### src/rtl/timer_dev_pkg.sv
// rtl/timer_dev_pkg.sv - register offsets, CTRL layout, modes and FSM states for timer_dev
package timer_dev_pkg;

  localparam logic [1:0] TIM_CTRL   = 2'd0;
  localparam logic [1:0] TIM_PRESET = 2'd1;
  localparam logic [1:0] TIM_COUNT  = 2'd2;

  localparam int CTRL_EN      = 0;
  localparam int CTRL_MODE_LO = 1;
  localparam int CTRL_IM      = 3;

  localparam logic [1:0] MODE_ONESHOT = 2'b00;
  localparam logic [1:0] MODE_RELOAD  = 2'b01;

  typedef enum logic [1:0] {
    ST_IDLE = 2'd0,
    ST_LOAD = 2'd1,
    ST_CNT  = 2'd2,
    ST_INT  = 2'd3
  } tim_state_e;

  // Field order mirrors CTRL bits [3:0]: IM, MODE[1:0], EN.
  typedef struct packed {
    logic       im;
    logic [1:0] mode;
    logic       en;
  } tim_ctrl_t;

endpackage

### src/rtl/timer_dev_if.sv
// rtl/timer_dev_if.sv - word load/store port between the data-memory bridge and a timer
interface timer_dev_if;
  logic [29:0] addr;
  logic        we;
  logic [31:0] din;
  logic [31:0] dout;

  modport master (output addr, output we, output din, input dout);
  modport slave  (input addr, input we, input din, output dout);
endinterface

### src/rtl/timer_dev.sv
// rtl/timer_dev.sv - memory-mapped countdown timer with CTRL/PRESET/COUNT and masked irq
module timer_dev
  import timer_dev_pkg::*;
(
  input  logic        clk,
  input  logic        rst,
  timer_dev_if.slave  bus,
  output logic        irq
);

  tim_ctrl_t   ctrl_q, ctrl_d;
  logic [31:0] preset_q, preset_d;
  logic [31:0] count_q, count_d;
  tim_state_e  state_q, state_d;
  logic        irq_flag_q, irq_flag_d;

  logic [1:0] off;
  logic       wr_ctrl, wr_preset, en_eff;
  logic       unused_addr;

  assign off         = bus.addr[1:0];
  assign unused_addr = ^bus.addr[29:2];
  assign wr_ctrl     = bus.we && (off == TIM_CTRL);
  assign wr_preset   = bus.we && (off == TIM_PRESET);
  // A CTRL write is seen by the FSM in the same cycle, so a stop freezes COUNT immediately.
  assign en_eff      = wr_ctrl ? bus.din[CTRL_EN] : ctrl_q.en;

  always_comb begin
    ctrl_d     = ctrl_q;
    preset_d   = preset_q;
    count_d    = count_q;
    state_d    = state_q;
    irq_flag_d = irq_flag_q;
    case (state_q)
      ST_IDLE: if (en_eff) state_d = ST_LOAD;
      ST_LOAD: begin
        count_d = preset_q;
        state_d = ST_CNT;
      end
      ST_CNT: begin
        if (!en_eff) begin
          state_d = ST_IDLE;
        end else if (count_q > 32'd1) begin
          count_d = count_q - 32'd1;
        end else begin
          count_d    = 32'd0;
          irq_flag_d = 1'b1;
          state_d    = ST_INT;
        end
      end
      ST_INT: begin
        if (ctrl_q.mode == MODE_RELOAD) irq_flag_d = 1'b0;
        else                            ctrl_d.en  = 1'b0;
        state_d = ST_IDLE;
      end
      default: state_d = ST_IDLE;
    endcase
    // Bus writes override whatever the FSM did to CTRL/irq_flag this cycle.
    if (wr_ctrl) begin
      ctrl_d     = tim_ctrl_t'(bus.din[3:0]);
      irq_flag_d = 1'b0;
    end
    if (wr_preset) preset_d = bus.din;
  end

  always_ff @(posedge clk) begin
    if (rst) begin
      ctrl_q     <= '0;
      preset_q   <= '0;
      count_q    <= '0;
      state_q    <= ST_IDLE;
      irq_flag_q <= 1'b0;
    end else begin
      ctrl_q     <= ctrl_d;
      preset_q   <= preset_d;
      count_q    <= count_d;
      state_q    <= state_d;
      irq_flag_q <= irq_flag_d;
    end
  end

  always_comb begin
    bus.dout = 32'd0;
    case (off)
      TIM_CTRL:   bus.dout = {28'd0, ctrl_q};
      TIM_PRESET: bus.dout = preset_q;
      TIM_COUNT:  bus.dout = count_q;
      default:    bus.dout = 32'd0;
    endcase
  end

  assign irq = ctrl_q.im & irq_flag_q;

endmodule
### src/flat_wrapper.sv
// flat-port wrapper written by rule: the top's interface ports become plain ports
module timer_dev_flat import timer_dev_pkg::*;
  (clk, rst, irq, bus_addr, bus_we, bus_din, bus_dout);
  timer_dev_if bus_i ();
  input  logic clk;
  input  logic rst;
  output logic irq;
  input wire logic [$bits(bus_i.addr)-1:0] bus_addr;
  input wire logic [$bits(bus_i.we)-1:0] bus_we;
  input wire logic [$bits(bus_i.din)-1:0] bus_din;
  output wire logic [$bits(bus_i.dout)-1:0] bus_dout;
  assign bus_i.addr = bus_addr;
  assign bus_i.we = bus_we;
  assign bus_i.din = bus_din;
  assign bus_dout = bus_i.dout;
  timer_dev u_core (.clk(clk), .rst(rst), .bus(bus_i), .irq(irq));
endmodule
### config.mk
export PLATFORM = ihp-sg13g2
export DESIGN_NAME = timer_dev_flat
export DESIGN_NICKNAME = d
export VERILOG_FILES = /design/src/rtl/timer_dev_pkg.sv /design/src/rtl/timer_dev_if.sv /design/src/rtl/timer_dev.sv /design/src/flat_wrapper.sv
export SDC_FILE = /design/constraint.sdc
export NUM_CORES = 1
export LEC_CHECK = 0
export BUFFER_PORTS_ARGS = -buffer_cell sg13g2_buf_4
export CAP_MARGIN = 0
export CORE_MARGIN = 20
export CORE_UTILIZATION = 30
export DETAILED_ROUTE_END_ITERATION = 10
export MAX_ROUTING_LAYER = Metal4
export PLACE_DENSITY = 0.48
export SETUP_SLACK_MARGIN = 0.05
export SLEW_MARGIN = 0
export SYNTH_ARGS = -nofsm -noshare
export SYNTH_HDL_FRONTEND = slang
export SYNTH_SLANG_ARGS = --single-unit
### constraint.sdc
create_clock -name clk -period 1.3 [get_ports clk]
set_input_delay 0.195 -clock clk [delete_from_list [all_inputs] [get_ports clk]]
set_output_delay 0.195 -clock clk [all_outputs]
set_load 0.02 [all_outputs]
==> flow_metrics.tcl <==
set metrics [dict create \
    diodes 0 \
    drtPass1Iterations 4 \
    fmax_ghz 0.7066 \
    grt_use_total_pct 9.514 \
    worst_pin_slew_ns 0.2785 \
    hold_class "primary input to flip-flop" \
    arrival_ns 1.59 \
    antenna_found_initial 0 \
    final-setup-viol-count 34 \
    r2r_cells 8 \
    die_h_microns 203.5 \
    drv_fanout 1 \
    dp_hpwl_microns 17080 \
    drc 0 \
    die_area_sq_um 41400 \
    vdd_ir_drop_max_v 0.01670 \
    port_buffers 69 \
    ctsHoldBuffers 0 \
    tritoncts "built" \
    htreeDepth 4 \
    num_vias 4570 \
    num_tap_cells 0 \
    syn_area_per_cell_sq_um 14.04 \
    layout_setup_ws_ns -0.1153 \
    ys_seq_area_share_pct 43.39 \
    finalSetupTns_ns -2.522 \
    final_antenna_net_count 0 \
    clk_path_buf_depth 2 \
    r2r-end "u_core.count_q[11]" \
    wl_per_cell_microns 25.06 \
    synth.ff_latch_count 71 \
    crit_path_end_kind "flip-flop" \
    relSlewSlack_pct 88.89 \
    cts-root-buf "buf_8" \
    ys_warn_count 1 \
    syn_area_sq_um 8018 \
    hold_path_end "u_core.preset_q[31]" \
    worstSetupPathType "flip-flop to flip-flop" \
    status "finished with violations" \
    crit_path_start_kind "flip-flop" \
    cts.clk_slew.worst_paths_ns 0.03 \
    critPathMaxFanout 8 \
    start_util_pct 30.95 \
    r2r_setup_slack_ns -0.12 \
    die_width_microns 203.5 \
    fin_util_pct 44.70 \
    drive_gt1_share_pct 20.36 \
    core_area_sq_um 25910 \
    syn2layout_area_growth_pct 44.44 \
    num_rows 42 \
    hold_depth 3 \
    drt_wl_total_microns 21050 \
    drv_cap 0 \
    wl_metal2_microns 11240 \
    clock_sinks 71 \
    powerDensity_nw_per_um2 551.3 \
    layout_min_cycle_time_ns 1.415 \
    routabilityCongestion 0.6377 \
    required_ns 1.48 \
    ioPinCount 98 \
    grt_pass1_vias 4896 \
    hp-start "bus_din[31]" \
    power_leakage_nw 961.9 \
    rsz0062_at_grt "true" \
    grt_pass1_wl_microns 32460 \
    wl_metal4_microns 245 \
    overflow 0 \
    finClkSkew_ns 0.004511 \
    ys_types 34 \
    metal3WireLength_microns 9567 \
    nets 892 \
    clk_latency_ns 0.30 \
    first_iter_violations 169 \
    syn_inst 571 \
    grt_max_degree 17 \
    hold_violations 0 \
    slew_viol_final 0 \
    worstReg2RegStart "u_core.count_q[6]" \
    numCtsBuffers 17 \
    period_share_pct 108.9 \
    violations "max-fanout violations, negative setup slack" \
    routed_via_density 5.440 \
]
## through the flow
step           setup WS (ns)  instance area, sq um  total power, mW  hold slack (ns)  std cells
5_1_grt              -0.2114                 11580            6.593          0.03827        840
3_5_place_dp         -0.1339                 10320            3.601           0.3077        795
4_1_cts              -0.1080                 11470            6.401          0.04445        838
3_3_place_gp         -0.1347                 10320            3.599           0.3008        795
6_report             -0.1153                 11580            6.385          0.06372        840
2_1_floorplan       -0.01804                  8580            3.379           0.2634        641
## Yosys cell counts
library cell / number / area [sq um]
a21o_1: 4 / 50.80
a21oi_1: 57 / 517.1
a221oi_1: 9 / 130.6
a22oi_1: 47 / 509.9
and2_1: 14 / 127.0
and3_1: 4 / 50.80
buf_1: 35 / 254.0
buf_2: 10 / 90.72
buf_4: 8 / 116.1
buf_8: 1 / 23.59
dfrbpq_1: 71 / 3478
inv_1: 36 / 196.0
inv_2: 1 / 7.258
mux2_1: 7 / 127.0
nand2_1: 97 / 704.0
nand2_2: 1 / 10.89
nand2b_1: 9 / 81.65
nand3_1: 11 / 99.79
nand3b_1: 2 / 25.40
nand4_1: 3 / 32.66
nor2_1: 25 / 181.4
nor2_2: 2 / 21.77
nor2b_1: 8 / 72.58
nor2b_2: 1 / 12.70
nor3_1: 18 / 163.3
nor4_1: 11 / 119.8
nor4_2: 3 / 65.32
o21ai_1: 54 / 489.9
or2_1: 7 / 63.50
or3_1: 10 / 127.0
or4_1: 2 / 29.03
tiehi: 1 / 7.258
xnor2_1: 1 / 14.52
xor2_1: 1 / 14.52
## worst max-delay path, cell delays in order (launching register included)
cell      delay [ns]
dfrbpq_2        0.18
or4_1           0.26
or4_1           0.22
nor4_2          0.18
buf_4           0.19
nor3_1          0.04
buf_2           0.11
o21ai_1         0.05
o21ai_1         0.06
## power breakdown
| part | switching [mW] | internal [mW] |
|---|---|---|
| logic | 0.319 | 0.298 |
| registers | 0.0226 | 3.02 |
| clock network | 0.813 | 1.91 |
| total | 1.15 | 5.23 |
## layout by cell type (no fill, tap or decap), types with 3 or more instances in the layout
cell	count
a21oi_2	3
tiehi	71
nand2_1	97
nor4_2	8
buf_8	13
nor3_1	12
a221oi_1	9
nor2b_2	3
a21oi_1	54
o21ai_1	54
nor2_1	23
nor3_2	6
a22oi_1	47
buf_1	107
buf_4	88
nor2b_1	6
and2_1	13
mux2_1	7
nor2_2	4
or3_1	8
buf_2	18
dfrbpq_2	3
nand3_1	11
nand4_1	3
nor4_1	6
nand2b_1	8
a21o_1	4
inv_1	45
and3_1	4
dfrbpq_1	68
buf_16	18
or2_1	6
## cell families after synthesis
| kind of cell | count (synthesis) | share of synthesized area, % |
|---|---|---|
| AND/OR/NAND/NOR | 228 | 24.81 |
| AO/OA/AOI/OAI | 171 | 21.19 |
| buffers and inverters | 91 | 8.579 |
| flip-flops | 71 | 43.39 |
| multiplexers | 7 | 1.584 |
| XOR/XNOR | 2 | 0.3622 |
| other | 1 | 0.09054 |
## area by class of cell
cell class | instances | area [sq um]
clock inverter | 9 | 48.99
clock buffer | 23 | 792.9
fill | 1648 | 14330
timing repair buffer | 221 | 2547
multi-input combinational | 408 | 3986
tie | 71 | 515.3
inverter | 37 | 206.8
sequential | 71 | 3484
## worst max path at each step
stage	startpoint	end	slack (ns)	cells after the start
6_report	u_core.count_q[6]	u_core.count_q[11]	-0.12	8
5_1_grt	u_core.count_q[2]	u_core.count_q[27]	-0.21	7
4_1_cts	u_core.count_q[6]	u_core.count_q[21]	-0.11	7
3_5_place_dp	u_core.state_q[1]	u_core.count_q[2]	-0.13	8
3_3_place_gp	u_core.state_q[1]	u_core.count_q[12]	-0.13	8
2_1_floorplan	u_core.count_q[5]	u_core.count_q[28]	-0.02	8
## what timing repair did
item                       CTS  global route
pin swaps                   26             9
resized for setup           27            17
setup buffers               11             4
setup endpoints to repair   51            56
## state kept, by name, indices dropped and copies added, names as in the netlist
signal	count
u_core.state_q	2
u_core.ctrl_q	4
u_core.preset_q	32
u_core.count_q	32
u_core.irq_flag_q	1
## per-layer routing
layer	GRT usage, %	up-vias	part of all wire (%)
Metal5	-	-	0
Metal3	11.47	54	45
Metal2	16.46	2020	53
Metal1	-	2496	-
Metal4	0.05309	0	1.2
(Power assumes the default switching activity.)
